`src/rtl/soc_sysinfo_pkg.sv`:
```
// soc_sysinfo_pkg: register offsets, CAPS field positions and the CAPS word
// builder shared by the system-information slave and its uptime sub-block.
package soc_sysinfo_pkg;

  localparam int OFF_ID       = 0;
  localparam int OFF_TS       = 1;
  localparam int OFF_CAPS     = 2;
  localparam int OFF_UPT_LO   = 3;
  localparam int OFF_UPT_HI   = 4;
  localparam int OFF_SCRATCH0 = 5;

  localparam int CAPS_UPT_BIT  = 0;
  localparam int CAPS_NSCR_LSB = 8;
  localparam int CAPS_HWV_LSB  = 16;

  // Assemble the capability word; unused bits [7:1] stay zero.
  function automatic logic [31:0] caps_word(input logic [15:0] hwv,
                                            input int nscr,
                                            input logic upt);
    logic [31:0] w;
    w = '0;
    w[CAPS_HWV_LSB +: 16] = hwv;
    w[CAPS_NSCR_LSB +: 8] = 8'(nscr);
    w[CAPS_UPT_BIT]       = upt;
    return w;
  endfunction

endpackage

```
`src/rtl/soc_sysinfo_uptime.sv`:
```
// soc_sysinfo_uptime: free-running 64-bit uptime counter with a 32-bit shadow
// of the high word, captured atomically when the low word is read.
// Only instantiated when SYSINFO_UPTIME_EN is defined.
module soc_sysinfo_uptime (
  input  logic        clock,
  input  logic        reset_n,
  input  logic        clear,
  input  logic        capture,
  output logic [31:0] lo,
  output logic [31:0] hi_shadow
);

  logic [63:0] r_cnt;
  logic [31:0] r_shadow;

  // Counter: +1 every clock, wraps silently; a clear forces it back to 0.
  always_ff @(posedge clock or negedge reset_n) begin
    if (!reset_n)   r_cnt <= '0;
    else if (clear) r_cnt <= '0;
    else            r_cnt <= r_cnt + 64'd1;
  end

  // Shadow: takes the high word sampled together with the low-word read;
  // a simultaneous clear wins so software never sees a stale high word.
  always_ff @(posedge clock or negedge reset_n) begin
    if (!reset_n)     r_shadow <= '0;
    else if (clear)   r_shadow <= '0;
    else if (capture) r_shadow <= r_cnt[63:32];
  end

  assign lo        = r_cnt[31:0];
  assign hi_shadow = r_shadow;

endmodule

```
`src/rtl/soc_sysinfo.sv`:
```
// soc_sysinfo: Avalon-MM system-information slave (ID, build timestamp, CAPS,
// scratch words, registered read path with readdatavalid, latency 1).
// Define SYSINFO_UPTIME_EN to add the 64-bit uptime counter at offsets 3/4.
module soc_sysinfo
  import soc_sysinfo_pkg::*;
#(
  parameter logic [31:0] SYS_ID        = 32'h0000_0000,
  parameter logic [31:0] BUILD_TS      = 32'h0000_0000,
  parameter logic [15:0] HW_VERSION    = 16'h0001,
  parameter int          ADDR_W        = 3,
  parameter int          NUM_SCRATCH   = 2,
  parameter logic [31:0] SCRATCH_RESET = 32'h0000_0000
) (
  input  logic              clock,
  input  logic              reset_n,
  input  logic [ADDR_W-1:0] address,
  input  logic              read,
  input  logic              write,
  input  logic [31:0]       writedata,
  output logic [31:0]       readdata,
  output logic              readdatavalid
);

  // Keep the array legal when no scratch words are requested.
  localparam int SCR_N = (NUM_SCRATCH > 0) ? NUM_SCRATCH : 1;

`ifdef SYSINFO_UPTIME_EN
  localparam logic UPT_PRESENT = 1'b1;
`else
  localparam logic UPT_PRESENT = 1'b0;
`endif

  localparam logic [31:0] CAPS_VAL = caps_word(HW_VERSION, NUM_SCRATCH, UPT_PRESENT);

  logic [31:0] r_scratch [SCR_N];
  logic [31:0] w_rdata;

`ifdef SYSINFO_UPTIME_EN
  logic        w_hit_upt_lo;
  logic        w_clear;
  logic        w_capture;
  logic [31:0] w_upt_lo;
  logic [31:0] w_upt_hi;

  assign w_hit_upt_lo = (address == ADDR_W'(OFF_UPT_LO));
  assign w_clear      = write && w_hit_upt_lo && writedata[0];
  assign w_capture    = read && w_hit_upt_lo;

  soc_sysinfo_uptime u_uptime (
    .clock     (clock),
    .reset_n   (reset_n),
    .clear     (w_clear),
    .capture   (w_capture),
    .lo        (w_upt_lo),
    .hi_shadow (w_upt_hi)
  );
`endif

  // Scratch words: full 32-bit writes; offsets outside the range are ignored.
  always_ff @(posedge clock or negedge reset_n) begin
    if (!reset_n) begin
      for (int i = 0; i < SCR_N; i++) r_scratch[i] <= SCRATCH_RESET;
    end else if (write) begin
      for (int i = 0; i < NUM_SCRATCH; i++) begin
        if (address == ADDR_W'(OFF_SCRATCH0 + i)) r_scratch[i] <= writedata;
      end
    end
  end

  // Read mux: pre-write values of every register; unmapped offsets read 0.
  always_comb begin
    w_rdata = '0;
    if (address == ADDR_W'(OFF_ID))        w_rdata = SYS_ID;
    else if (address == ADDR_W'(OFF_TS))   w_rdata = BUILD_TS;
    else if (address == ADDR_W'(OFF_CAPS)) w_rdata = CAPS_VAL;
`ifdef SYSINFO_UPTIME_EN
    else if (w_hit_upt_lo)                 w_rdata = w_upt_lo;
    else if (address == ADDR_W'(OFF_UPT_HI)) w_rdata = w_upt_hi;
`endif
    for (int i = 0; i < NUM_SCRATCH; i++) begin
      if (address == ADDR_W'(OFF_SCRATCH0 + i)) w_rdata = r_scratch[i];
    end
  end

  // Output register: one valid per sampled read; data holds between reads.
  always_ff @(posedge clock or negedge reset_n) begin
    if (!reset_n) begin
      readdata      <= '0;
      readdatavalid <= 1'b0;
    end else begin
      readdatavalid <= read;
      if (read) readdata <= w_rdata;
    end
  end

endmodule
```
`config.mk`:
```
export PLATFORM = ihp-sg13g2
export DESIGN_NAME = soc_sysinfo
export DESIGN_NICKNAME = d
export VERILOG_FILES = /design/src/rtl/soc_sysinfo_pkg.sv /design/src/rtl/soc_sysinfo_uptime.sv /design/src/rtl/soc_sysinfo.sv
export SDC_FILE = /design/constraint.sdc
export NUM_CORES = 1
export LEC_CHECK = 0
export BUFFER_PORTS_ARGS = -buffer_cell sg13g2_buf_2
export CORE_UTILIZATION = 30
export DETAILED_ROUTE_END_ITERATION = 10
export PLACE_DENSITY = 0.48
export SYNTH_ARGS = -nofsm -noshare
export SYNTH_HDL_FRONTEND = slang
export SYNTH_SLANG_ARGS = --single-unit
```
`constraint.sdc`:
```
create_clock -name clock -period 1.81 [get_ports clock]
set_input_delay 0.2715 -clock clock [delete_from_list [all_inputs] [get_ports clock]]
set_output_delay 0.2715 -clock clock [all_outputs]
set_load 0.05 [all_outputs]
```
`ihp-sg13g2_excerpts/config.mk`:
```
# From ihp-sg13g2/config.mk (excerpt)
# The design's config.mk overrides what is set with ?=.
export DONT_USE_CELLS += \
sg13g2_lgcp_1 \
sg13g2_sighold \
sg13g2_slgcp_1 \
sg13g2_dfrbp_2
export CORE_MARGIN ?= 17.5
export PLACE_DENSITY ?= 0.65
export MIN_ROUTING_LAYER    ?= Metal2
export MAX_ROUTING_LAYER    ?= Metal5
```
`ihp-sg13g2_excerpts/tech.lef`:
```
# From ihp-sg13g2/lef/sg13g2_tech.lef (excerpt)
LAYER Metal1
  TYPE ROUTING ;
  DIRECTION HORIZONTAL ;
  PITCH 0.42 ;
  WIDTH 0.16 ;
END Metal1
LAYER Metal2
  TYPE ROUTING ;
  DIRECTION VERTICAL ;
  PITCH 0.48 ;
  WIDTH 0.20 ;
END Metal2
LAYER Metal3
  TYPE ROUTING ;
  DIRECTION HORIZONTAL ;
  PITCH 0.42 ;
  WIDTH 0.20 ;
END Metal3
LAYER Metal4
  TYPE ROUTING ;
  DIRECTION VERTICAL ;
  PITCH 0.48 ;
  WIDTH 0.20 ;
END Metal4
LAYER Metal5
  TYPE ROUTING ;
  DIRECTION HORIZONTAL ;
  PITCH 0.42 ;
  WIDTH 0.20 ;
END Metal5
# From ihp-sg13g2/lef/sg13g2_stdcell.lef (excerpt)
SITE CoreSite
  CLASS CORE ;
  SIZE 0.48 BY 3.78 ;
END CoreSite
```
`ihp-sg13g2_excerpts/setRC.tcl`:
```
# From ihp-sg13g2/setRC.tcl (excerpt)
# Resistance in kohm and capacitance in pF, per um of wire. Final timing uses extracted values instead.
set_layer_rc -layer Metal2 -resistance 2.53519E-03 -capacitance 1.69121E-04
set_layer_rc -layer Metal3 -resistance 1.54329E-03 -capacitance 1.82832E-04
set_layer_rc -layer Metal4 -resistance 6.31424E-04 -capacitance 1.66454E-04
set_layer_rc -layer Metal5 -resistance 6.84051E-04 -capacitance 8.57431E-05
set_wire_rc -signal -resistance 2.07259E-03 -capacitance 1.73072E-04
set_wire_rc -clock -resistance 2.48603E-03 -capacitance 1.44812E-04
```
`ihp-sg13g2_excerpts/cells.lib`:
```
/* Excerpt of the cell library that the flow read, with its values unchanged. Cells: for some kinds
   of gate, the type with the most total area after synthesis of run 1. It also covers part of the
   worst setup path after layout of run 1. Delay tables are given for some arcs of that path, cut to
   the rows and columns near its slews and loads. Of an arc's conditions, only those that set its
   delay on the path are kept. Other cells, attributes and tables are omitted. */
/* ihp-sg13g2/lib/sg13g2_stdcell_typ_1p20V_25C.lib */
library (sg13g2_stdcell_typ_1p20V_25C) {
  delay_model : table_lookup;
  capacitive_load_unit (1,pf);
  leakage_power_unit : "1pW";
  time_unit : "1ns";
  voltage_unit : "1V";
  input_threshold_pct_fall : 50;
  input_threshold_pct_rise : 50;
  nom_temperature : 25;
  nom_voltage : 1.2;
  output_threshold_pct_fall : 50;
  output_threshold_pct_rise : 50;
  slew_lower_threshold_pct_fall : 20;
  slew_lower_threshold_pct_rise : 20;
  slew_upper_threshold_pct_fall : 80;
  slew_upper_threshold_pct_rise : 80;
  operating_conditions (sg13g2_stdcell_typ_1p20V_25C) {
    process : 1;
    temperature : 25;
    voltage : 1.2;
  }
  lu_table_template (TIMING_DELAY_7x7ds1) {
    variable_1 : input_net_transition;
    variable_2 : total_output_net_capacitance;
  }
  cell (sg13g2_and3_1) {
    area : 12.7008;
    pin (X) {
      direction : "output";
      function : "(A*B*C)";
      timing () {
        related_pin : "C";
        timing_sense : positive_unate;
        timing_type : combinational;
        cell_rise (TIMING_DELAY_7x7ds1) {
          index_1 ("0.174, 0.3294");
          index_2 ("0.039, 0.0648");
          values ( \
            "0.274508, 0.346346", \
            "0.309197, 0.381143" \
          );
        }
      }
    }
    pin (A) {
      direction : "input";
      capacitance : 0.00253572;
    }
    pin (B) {
      direction : "input";
      capacitance : 0.00251441;
    }
    pin (C) {
      direction : "input";
      capacitance : 0.00252248;
    }
  }
  cell (sg13g2_buf_1) {
    area : 7.2576;
    pin (X) {
      direction : "output";
      function : "A";
      timing () {
        related_pin : "A";
        timing_sense : positive_unate;
        timing_type : combinational;
        cell_rise (TIMING_DELAY_7x7ds1) {
          index_1 ("0.0966, 0.174, 0.3294");
          index_2 ("0.039, 0.0648");
          values ( \
            "0.192875, 0.26469", \
            "0.214343, 0.286279", \
            "0.246186, 0.317797" \
          );
        }
      }
    }
    pin (A) {
      direction : "input";
      capacitance : 0.00226339;
    }
  }
  cell (sg13g2_buf_16) {
    area : 45.36;
    cell_leakage_power : 1385.39;
    pin (X) {
      direction : "output";
      function : "A";
    }
    pin (A) {
      direction : "input";
      capacitance : 0.0170499;
    }
  }
  cell (sg13g2_buf_2) {
    area : 9.072;
    pin (X) {
      direction : "output";
      function : "A";
      timing () {
        related_pin : "A";
        timing_sense : positive_unate;
        timing_type : combinational;
        cell_rise (TIMING_DELAY_7x7ds1) {
          index_1 ("0.0186, 0.0966");
          index_2 ("0.001, 0.0468, 0.078");
          values ( \
            "0.0560683, 0.126202, 0.169967", \
            "0.0935084, 0.164723, 0.20844" \
          );
        }
      }
    }
    pin (A) {
      direction : "input";
      capacitance : 0.00261926;
    }
  }
  cell (sg13g2_dfrbpq_1) {
    area : 48.9888;
    cell_leakage_power : 510.516;
    pin (Q) {
      direction : "output";
      function : "IQ";
    }
    pin (CLK) {
      direction : "input";
      capacitance : 0.00276968;
    }
    pin (D) {
      direction : "input";
      capacitance : 0.00141962;
    }
    pin (RESET_B) {
      direction : "input";
      capacitance : 0.00508666;
    }
    ff (IQ,IQN) {
      clear : "RESET_B'";
      clocked_on : "CLK";
      next_state : "D";
    }
  }
  cell (sg13g2_mux2_1) {
    area : 18.144;
    cell_leakage_power : 246.339;
    pin (X) {
      direction : "output";
      function : "(!S*A0)+(S*A1)";
      timing () {
        related_pin : "S";
        timing_sense : negative_unate;
        timing_type : combinational;
        when : "(A0 * !A1)";
        cell_fall (TIMING_DELAY_7x7ds1) {
          index_1 ("0.174, 0.3294");
          index_2 ("0.001, 0.0234");
          values ( \
            "0.193266, 0.259153", \
            "0.223782, 0.289763" \
          );
        }
      }
    }
    pin (A0) {
      direction : "input";
      capacitance : 0.00278055;
    }
    pin (A1) {
      direction : "input";
      capacitance : 0.00288461;
    }
    pin (S) {
      direction : "input";
      capacitance : 0.00505031;
    }
  }
  cell (sg13g2_nand3_1) {
    area : 9.072;
    cell_leakage_power : 87.1848;
    pin (Y) {
      direction : "output";
      function : "!(A*B*C)";
    }
    pin (A) {
      direction : "input";
      capacitance : 0.00287977;
    }
    pin (B) {
      direction : "input";
      capacitance : 0.00300949;
    }
    pin (C) {
      direction : "input";
      capacitance : 0.00297917;
    }
  }
  cell (sg13g2_nor2b_2) {
    area : 12.7008;
    pin (Y) {
      direction : "output";
      function : "!(A+!B_N)";
      timing () {
        related_pin : "B_N";
        timing_sense : positive_unate;
        timing_type : combinational;
        cell_rise (TIMING_DELAY_7x7ds1) {
          index_1 ("0.0186, 0.0966");
          index_2 ("0.001, 0.0468, 0.078");
          values ( \
            "0.0785573, 0.213982, 0.30378", \
            "0.116584, 0.252127, 0.34221" \
          );
        }
      }
    }
    pin (A) {
      direction : "input";
      capacitance : 0.00567165;
    }
    pin (B_N) {
      direction : "input";
      capacitance : 0.00268047;
    }
  }
}
```
Use of the excerpt's cells after synthesis of run 1
cells by type
  cell type                     number  area (um2)
  dfrbpq_1                      97      4751.9
  mux2_1                        64      1161.2
  nand3_1                       90      816.5
  buf_16                        6       272.2
  buf_2                         10      90.7
  buf_1                         9       65.3
  and3_1                        2       25.4
  nor2b_2                       2       25.4
  types not in the excerpt (6)  43      419.1
  all cells                     323     7627.7

Worst setup path after layout of run 1, arc by arc
With extracted wires. A load is pins plus wire; the timer also models wire resistance, so a delay can differ from the table's value at that load.

start of the path
  kind = in2reg
  input arrival = 0.2715 ns

arcs
  cell type  arc     edges       input wire delay (ns)  input transition (ns)  output load (pF)  arc delay (ns)
  buf_2      A->X    rise->rise  0.0000                 0.0001                 0.0102            0.0611
  nor2b_2    B_N->Y  rise->rise  0.0001                 0.0308                 0.0409            0.2022
  and3_1     C->X    rise->rise  0.0005                 0.1814                 0.0415            0.2829
  buf_1      A->X    rise->rise  0.0007                 0.1774                 0.0564            0.2628
  mux2_1     S->X    rise->fall  0.0010                 0.2343                 0.0049            0.2165

at the end point
  arrival = 1.2993 ns
  data required time = 1.9882 ns
  setup slack = 0.6889 ns

==> results of run 1 <==
[synth_stat cells, drive strengths merged]
cell / count
a21oi: 2
nor2: 2
mux2: 64
a22oi: 2
and2: 3
dfrbpq: 97
nand2b: 32
nand3: 90
buf: 27
nor2b: 2
and3: 2
[per-stage QoR]
step           utilization  setup WS [ps]  hold WS [ps]
3_5_place_dp         0.332            367           288
4_1_cts              0.366            688           152
3_3_place_gp         0.332            435           293
2_1_floorplan            -            800           294
6_report             0.366            689           172
5_1_grt              0.366            613           141
[state kept, by name (all words and copies together) (netlist names)]
signal,count
r_scratch,64
readdata,32
readdatavalid,1
[power by group through the flow]
| stage | Combinational (mW) | Sequential, mW | Clock, mW |
|---|---|---|---|
| 3_5_place_dp | 0.541 | 3.51 | 0 |
| 6_report | 0.534 | 3.49 | 2.01 |
| 2_1_floorplan | 0.267 | 3.59 | 0 |
| 5_1_grt | 0.580 | 3.52 | 2.14 |
| 3_3_place_gp | 0.535 | 3.51 | 0 |
| 4_1_cts | 0.545 | 3.49 | 2.05 |
[kinds of logic (layout without fill, tap and decap cells)]
group,count (synthesis),after routing
AO/OA/AOI/OAI,4,4
buffers and inverters,27,153
flip-flops,97,97
multiplexers,64,64
AND/OR/NAND/NOR,131,131
[worst register-to-register path, stage delays in order, from the launching register on]
cell and delay [ps]:
dfrbpq_1 180, nand2b_1 80, a22oi_1 120, a21oi_1 80
[worst max path at each step]
stage / start / end / slack [ps] / cells after the start
floorplan: address[0] / r_scratch[32] / 800 / 6
detailed placement: address[0] / r_scratch[50] / 370 / 5
global route: address[0] / r_scratch[44] / 610 / 5
finish: address[0] / r_scratch[42] / 690 / 5
global placement: address[1] / r_scratch[19] / 440 / 5
CTS: address[0] / r_scratch[50] / 690 / 5
[final cells by class]
class	count	area [um^2]
Sequential cell	97	4750
Timing Repair Buffer	121	1030
Fill cell	1561	15600
Multi-Input combinational cell	199	2400
Clock inverter	15	81.6
Clock buffer	17	749
[per-layer routing]
layer / global-route usage / vias to the layer above
Metal1: - / 1456
Metal2: 0.131 / 1266
Metal3: 0.0873 / 11
Metal5: 0 / -
Metal4: 0 / 0
==> key figures, run 1 <==
Yosys
  – Post-Synthesis Cell Area: 7630 um^2
  – Area leader, netlist: dfrbpq_1
  – Synth unique cells: 14
  – Synth warnings: 1
  – Largest family of logic cells by synthesized area: simple AND/OR/NAND/NOR gates
  – Complex-gate fraction of the synthesized area: 0.00522
  – Synth top area share: 0.623
  – Area contributors post-synth: dfrbpq_1 62%, mux2_1 15%, nand3_1 11%
  – XOR/XNOR Fraction of Synth Area: 0
  – Syn Area/Cell: 23.6 um^2
  – Simple-gate share of the synthesized area: 0.157
  – Syn nets: 362
  – #FFs+latches synth: 97
  – Register area share after synthesis: 0.623
  – Post-synthesis mux area share: 0.152
  – Post-Syn Instances: 323

Min path
  – Hold path cells: 2
  – Worst Hold Path EP: r_scratch[20]
  – HP Start: writedata[20]
  – Min-delay worst type: in2reg

Global route
  – First-pass GRT wire length: 22,500 um
  – Vias in the first global route: 3,080
  – Largest net degree at the start of global routing: 17
  – Total GRT Usage: 0.0534
  – Gr ovfl total: 0
  – Initial antenna violation count: 0

Die
  – Area of the core: 24,600 um^2
  – Die area: 37,800 um^2
  – Tapcell Cnt: 0
  – Starting Density: 0.310
  – Die Ht: 194 um
  – Site row count: 41
  – # IOs: 72
  – Die X: 194 um

Critical path
  – Slowest cell on crit path: and3_1
  – R2r setup slk: 1230 ps
  – Reg2reg start: r_scratch[9]
  – Crit end category: flop
  – Crit path kind: in2reg
  – Critical path buffer and inverter count: 2
  – R2r endpoint: readdata[9]
  – Crit-path max cell delay: 280 ps
  – Crit Path Max Fanout: 8
  – CP startpoint kind: input port
  – Critical-path cell list: buf_2 -> nor2b_2 -> and3_1 -> buf_1 -> mux2_1
  – Reg2reg path depth: 3
  – Critical Path AT: 1300 ps
  – Req. time, crit path: 1990 ps
  – Worst path top cell family by delay: simple AND/OR/NAND/NOR gates

Timing
  – Final count of pins violating max slew: 0
  – Unrepaired setup endpoints after global routing: false
  – Final hold vios: 0
  – Worst-Margin Slew: 260 ps
  – Final setup viols: 0
  – Setup Skew: 3.38 ps
  – Fin crit share: 0.619
  – Slew Limit Headroom: 0.896
  – Fmax: 892 MHz
  – TNS Setup: 0 ps
  – Pins over their fanout limit: 1
  – Min Tclk post-route: 1120 ps

CTS
  – H-tree level count: 4
  – Post CTS Setup Buffer Count: 0
  – Longest Clk Path Bufs: 2
  – Reg clk slew, reported paths: 30 ps
  – Sink Count: 97
  – Clock Latency Late Sink: 300 ps
  – Clk root buf: buf_8
  – Cts bufs inserted: 17
  – Post-CTS sizing: 0
  – Post-cts hold buffer count: 0
  – CTS tree: built

Power
  – PwrDens: 670 nW/um^2
  – Combinational fraction of design power: 0.088
  – Worst vdd rail ir drop: 4.41 mV
  – Total power: 6.04 mW
  – Switching pwr: 1.06 mW
  – Share of power burned in registers: 0.578
  – Clk pwr share: 0.334
  – Switching Fraction: 0.176
  – Leak: 1030 nW
  – Internal Power: 4.97 mW

Run
  – Max-Cap Viols: 0

Cells and area
  – Commonest non-fill, non-tap cell in the layout: dfrbpq_1
  – P&R area growth vs syn: 18.1%
  – Net count, final: 475
  – Most frequent cells in the layout: 97 x dfrbpq_1, 90 x nand3_1, 73 x buf_2, 64 x mux2_1, 47 x buf_1
  – Design Area, Final: 9010 um^2
  – Fin cells: 449
  – Ratio of cells with drive above 1 in the final layout: 0.207
  – N_diodes: 0

Outcome
  – Status: complete, but fails checks
  – Failing checks: fanout limit

Drt
  – Initial drt markers: 105
  – ANT nets after route: 0
  – Metal4 wire len: 44 um
  – Total number of vias: 2,733
  – Max layer used: Metal4
  – Wire length on Metal2: 7740 um
  – Metal3 wire length: 6820 um
  – 1st-pass router iterations: 4
  – DR vias/cell: 6.09
  – # DRC: 0
  – Wire per inst: 32.5 um
  – WL final: 14,600 um

Place
  – DP Area: 8180 um^2
  – Hpwl dp: 11,000 um
  – Post-Place Cells: 417
  – RePlAce Congestion: 0.498
  – IO Port Bufs: 71
(Power assumes the default switching activity.)
==> inputs of run 2 (changes only) <==
- clock period: 1.81 -> 1.1 ns (I/O delays scaled with it)
==> key figures, run 2 (synthesis results as in run 1) <==
Timing
  – Min setup slack post-route: 273 ps
  – Setup Skew: 8.09 ps
  – Final setup viols: 0
  – Hold_ws: 62.1 ps
  – Unrepaired setup endpoints after global routing: false
  – Pins over their fanout limit: 1
  – Final count of pins violating max slew: 0
  – Worst-Margin Slew: 234 ps
  – Fin crit share: 0.752
  – Final hold vios: 0
  – Slew Limit Headroom: 0.907
  – TNS Setup: 0 ps
  – Min Tclk post-route: 827 ps
  – Fmax: 1210 MHz

Cells and area
  – Most frequent cells in the layout: 97 x dfrbpq_1, 90 x nand3_1, 87 x buf_2, 64 x mux2_1, 32 x nand2b_1
  – Number of flip-flops under the largest register name: 64
  – Ratio of cells with drive above 1 in the final layout: 0.258
  – Largest registers: r_scratch (64), readdata (32), readdatavalid (1)
  – Commonest non-fill, non-tap cell in the layout: dfrbpq_1
  – Biggest register: r_scratch
  – Net count, final: 483
  – Design Area, Final: 9260 um^2
  – N_diodes: 0
  – P&R area growth vs syn: 21.5%

Die
  – Die Ht: 194 um
  – Tapcell Cnt: 0
  – # IOs: 72
  – Site row count: 41
  – Area of the core: 24,600 um^2
  – Die X: 194 um
  – Die area: 37,800 um^2
  – Starting Density: 0.310

Power
  – Worst vdd rail ir drop: 9.26 mV
  – PwrDens: 1080 nW/um^2
  – Leak: 1020 nW
  – Clk pwr share: 0.333
  – Combinational fraction of design power: 0.091
  – Share of power burned in registers: 0.576
  – Total power: 9.97 mW
  – Switching Fraction: 0.176
  – Internal Power: 8.21 mW
  – Switching pwr: 1.75 mW

Min path
  – Worst Hold Path EP: r_scratch[18]
  – Min-delay worst type: in2reg
  – HP Start: writedata[18]
  – Hold path cells: 2

Drt
  – Max layer used: Metal4
  – DR vias/cell: 6.10
  – ANT nets after route: 0
  – Metal4 wire len: 62 um
  – Total number of vias: 2,788
  – Initial drt markers: 123
  – Wire per inst: 32.2 um
  – 1st-pass router iterations: 4
  – # DRC: 0
  – WL final: 14,700 um
  – Wire length on Metal2: 7910 um
  – Metal3 wire length: 6760 um

Critical path
  – Req. time, crit path: 940 ps
  – Crit path depth: 1
  – Worst path top cell family by delay: flip-flops
  – Critical Path AT: 660 ps
  – Crit Path Max Fanout: 2
  – Crit end category: primary output
  – Slowest cell on crit path: dfrbpq_1
  – R2r setup slk: 520 ps
  – Crit path kind: reg2out
  – Crit-path max cell delay: 200 ps
  – R2r endpoint: readdata[9]
  – CP startpoint kind: flop
  – Critical path buffer and inverter count: 1
  – Reg2reg path depth: 3
  – Reg2reg start: r_scratch[41]
  – Critical-path cell list: buf_2

CTS
  – Post CTS Setup Buffer Count: 0
  – CTS tree: built
  – H-tree level count: 4
  – Sink Count: 97
  – Clk root buf: buf_8
  – Post-cts hold buffer count: 0
  – Clock Latency Late Sink: 300 ps
  – Post-CTS sizing: 0
  – Longest Clk Path Bufs: 2
  – Reg clk slew, reported paths: 30 ps
  – Cts bufs inserted: 17

Global route
  – Gr ovfl total: 0
  – Largest net degree at the start of global routing: 17
  – Total GRT Usage: 0.0537
  – First-pass GRT wire length: 22,600 um
  – Initial antenna violation count: 0
  – Vias in the first global route: 3,094

Outcome
  – Status: complete, but fails checks
  – Failing checks: fanout limit

Place
  – Setup WS pre-CTS: 64.2 ps
  – DP Area: 8430 um^2
  – IO Port Bufs: 71
  – Hpwl dp: 11,100 um
  – RePlAce Congestion: 0.493

Run
  – Max-Cap Viols: 0
[run 2: cell types whose count changed in the layout (fill, tap and decap cells not counted), sizes merged]
| cell | change |
|---|---|
| buf | +8 |
[run 2: worst max path at each step]
stage | slack (ps) | endpoint | startpoint
floorplan | 200 | r_scratch[32] | address[0]
global placement | 50 | readdata[22] | address[2]
detailed placement | 60 | readdata[0] | address[2]
CTS | 240 | readdata[27] | readdata[27]
global route | 210 | readdata[27] | readdata[27]
finish | 270 | readdata[27] | readdata[27]
[run 2: through the flow]
| stage | std cells | utilization |
|---|---|---|
| after floorplan | 323 | - |
| after detailed placement | 425 | 0.342 |
| after global routing | 457 | 0.376 |
| after global placement | 425 | 0.342 |
| final | 457 | 0.376 |
| after CTS | 457 | 0.376 |
[run 2: per-layer routing]
metal   global-route usage  up-vias
Metal1                   -     1472
Metal2               0.132     1298
Metal3              0.0873       18
Metal4                   0        0
Metal5                   0        -
[run 2: final cells by class]
type | count | area, um^2
Timing Repair Buffer | 129 | 1280
Sequential cell | 97 | 4750
Fill cell | 1531 | 15400
Clock buffer | 17 | 749
Clock inverter | 15 | 81.6
Multi-Input combinational cell | 199 | 2400
[run 2: power by group through the flow]
stage | combinational [mW] | clock, mW | sequential [mW]
CTS | 0.929 | 3.38 | 5.75
floorplan | 0.439 | 0 | 5.90
global route | 0.990 | 3.51 | 5.79
finish | 0.910 | 3.32 | 5.74
detailed placement | 0.923 | 0 | 5.79
global placement | 0.912 | 0 | 5.78
==> inputs of run 3 (changes only) <==
- clock period: 1.1 -> 0.8 ns (I/O delays scaled with it)
==> key figures, run 3 (synthesis results as in run 1) <==
CTS
  – Longest Clk Path Bufs: 2
  – Post CTS Setup Buffer Count: 0
  – Reg clk slew, reported paths: 30 ps
  – Sink Count: 97
  – Clk root buf: buf_8
  – H-tree level count: 4
  – CTS tree: built
  – Cts bufs inserted: 17
  – Clock Latency Late Sink: 300 ps

Timing
  – Fmax: 1320 MHz
  – Pins over their fanout limit: 1
  – Setup Skew: 1.47 ps
  – Worst-Margin Slew: 250 ps
  – Final hold vios: 0
  – Unrepaired setup endpoints after global routing: false
  – Final setup viols: 0
  – Fin crit share: 0.946
  – Final count of pins violating max slew: 0
  – Min Tclk post-route: 757 ps
  – Slew Limit Headroom: 0.900

Outcome
  – Status: complete, but fails checks
  – Failing checks: fanout limit

Power
  – Leak: 999 nW
  – Worst vdd rail ir drop: 11.2 mV
  – PwrDens: 1380 nW/um^2

Run
  – Max-Cap Viols: 0

Critical path
  – Crit-path max cell delay: 190 ps
  – Req. time, crit path: 680 ps
  – Crit Path Max Fanout: 2
  – Critical-path cell list: buf_2
  – Worst path top cell family by delay: flip-flops
  – Crit end category: primary output
  – Critical path buffer and inverter count: 1
  – Slowest cell on crit path: dfrbpq_1
  – Critical Path AT: 640 ps
  – Crit path kind: reg2out
  – CP startpoint kind: flop

Drt
  – Wire per inst: 30.5 um
  – Total number of vias: 2,795
  – DR vias/cell: 5.82
  – Initial drt markers: 111
  – 1st-pass router iterations: 4
  – ANT nets after route: 0
  – # DRC: 0
  – WL final: 14,600 um

Die
  – Tapcell Cnt: 0
  – Die area: 37,800 um^2
  – # IOs: 72
  – Die X: 194 um
  – Area of the core: 24,600 um^2
  – Starting Density: 0.310
  – Die Ht: 194 um
  – Site row count: 41

Global route
  – Initial antenna violation count: 0
  – Total GRT Usage: 0.0534
  – Gr ovfl total: 0
  – Vias in the first global route: 3,130
  – First-pass GRT wire length: 22,500 um
  – Largest net degree at the start of global routing: 17

Cells and area
  – Ratio of cells with drive above 1 in the final layout: 0.294
  – Number of flip-flops under the largest register name: 64
  – Most frequent cells in the layout: 96 x dfrbpq_1, 90 x nand3_1, 66 x buf_2, 64 x mux2_1, 37 x buf_8
  – Net count, final: 506
  – P&R area growth vs syn: 32.2%
  – Largest registers: r_scratch (64), readdata (32), readdatavalid (1)
  – Biggest register: r_scratch
  – N_diodes: 0
  – Fin cells: 480
  – Fin util: 0.409
  – Commonest non-fill, non-tap cell in the layout: dfrbpq_1

Place
  – IO Port Bufs: 71
  – RePlAce Congestion: 0.492
  – Post-Place Cells: 435
  – Hpwl dp: 11,000 um

Min path
  – Min-delay worst type: in2reg
## run 3: cell count changes in the layout (fill, tap and decap cells not counted), sizes merged
cell | before | now
dlygate4sd3 | 0 | 13
buf | 146 | 156
## run 3: worst paths after layout
| kind | start | endpoint | slack [ps] | cells past startpoint |
|---|---|---|---|---|
| worst min register to register | readdata[3] | readdata[3] | 310 | 2 |
| worst min-delay path | writedata[28] | r_scratch[60] | 20 | 2 |
| worst max-delay path | readdata[17] | readdata[17] | 40 | 1 |
| max in group asynchronous | reset_n | readdata[26] | 420 | 3 |
| worst max register to register | r_scratch[48] | readdata[16] | 240 | 3 |
| min in group asynchronous | reset_n | readdata[0] | 140 | 2 |
## run 3: what timing repair did
action / in CTS / in global routing
endpoints found under the setup margin: 2 / 21
hold endpoints to repair: 9 / 7
pin swaps: 0 / 0
resized for setup: 2 / 28
hold buffers: 7 / 6
## run 3: power by group
group / switching (mW) / internal (mW) / total (mW)
logic: 0.645 / 0.814 / 1.46
clock network: 1.49 / 3.05 / 4.54
registers: 0.284 / 7.62 / 7.91
total: 2.42 / 11.5 / 13.9
## run 3: final cells by class
| type | instances | area [um^2] |
|---|---|---|
| Fill cell | 1467 | 14500 |
| Clock buffer | 17 | 749 |
| Multi-Input combinational cell | 199 | 2400 |
| Clock inverter | 15 | 81.6 |
| Sequential cell | 97 | 4750 |
| Timing Repair Buffer | 152 | 2100 |
## run 3: metrics by stage
step	TNS, ps	hold WS [ps]	instance area [um^2]	setup WS, ps	power (mW)
4_1_cts	0	1.74	9810	2.53	13.9
3_3_place_gp	-10950	298	8850	-158	9.30
3_5_place_dp	-12460	298	8850	-205	9.32
6_report	0	23.9	10100	43.1	13.9
5_1_grt	0	0.140	10100	0.255	14.4
2_1_floorplan	-2760	152	7630	-46.0	8.72
## run 3: metal layers
layer | part of all wire | routed length [um] | global-route usage | vias to the layer above
Metal4 | 0.0025 | 37 | 0 | 0
Metal2 | 0.55 | 8010 | 0.127 | 1263
Metal5 | 0 | 0 | 0 | -
Metal3 | 0.45 | 6590 | 0.0901 | 10
Metal1 | - | - | - | 1522
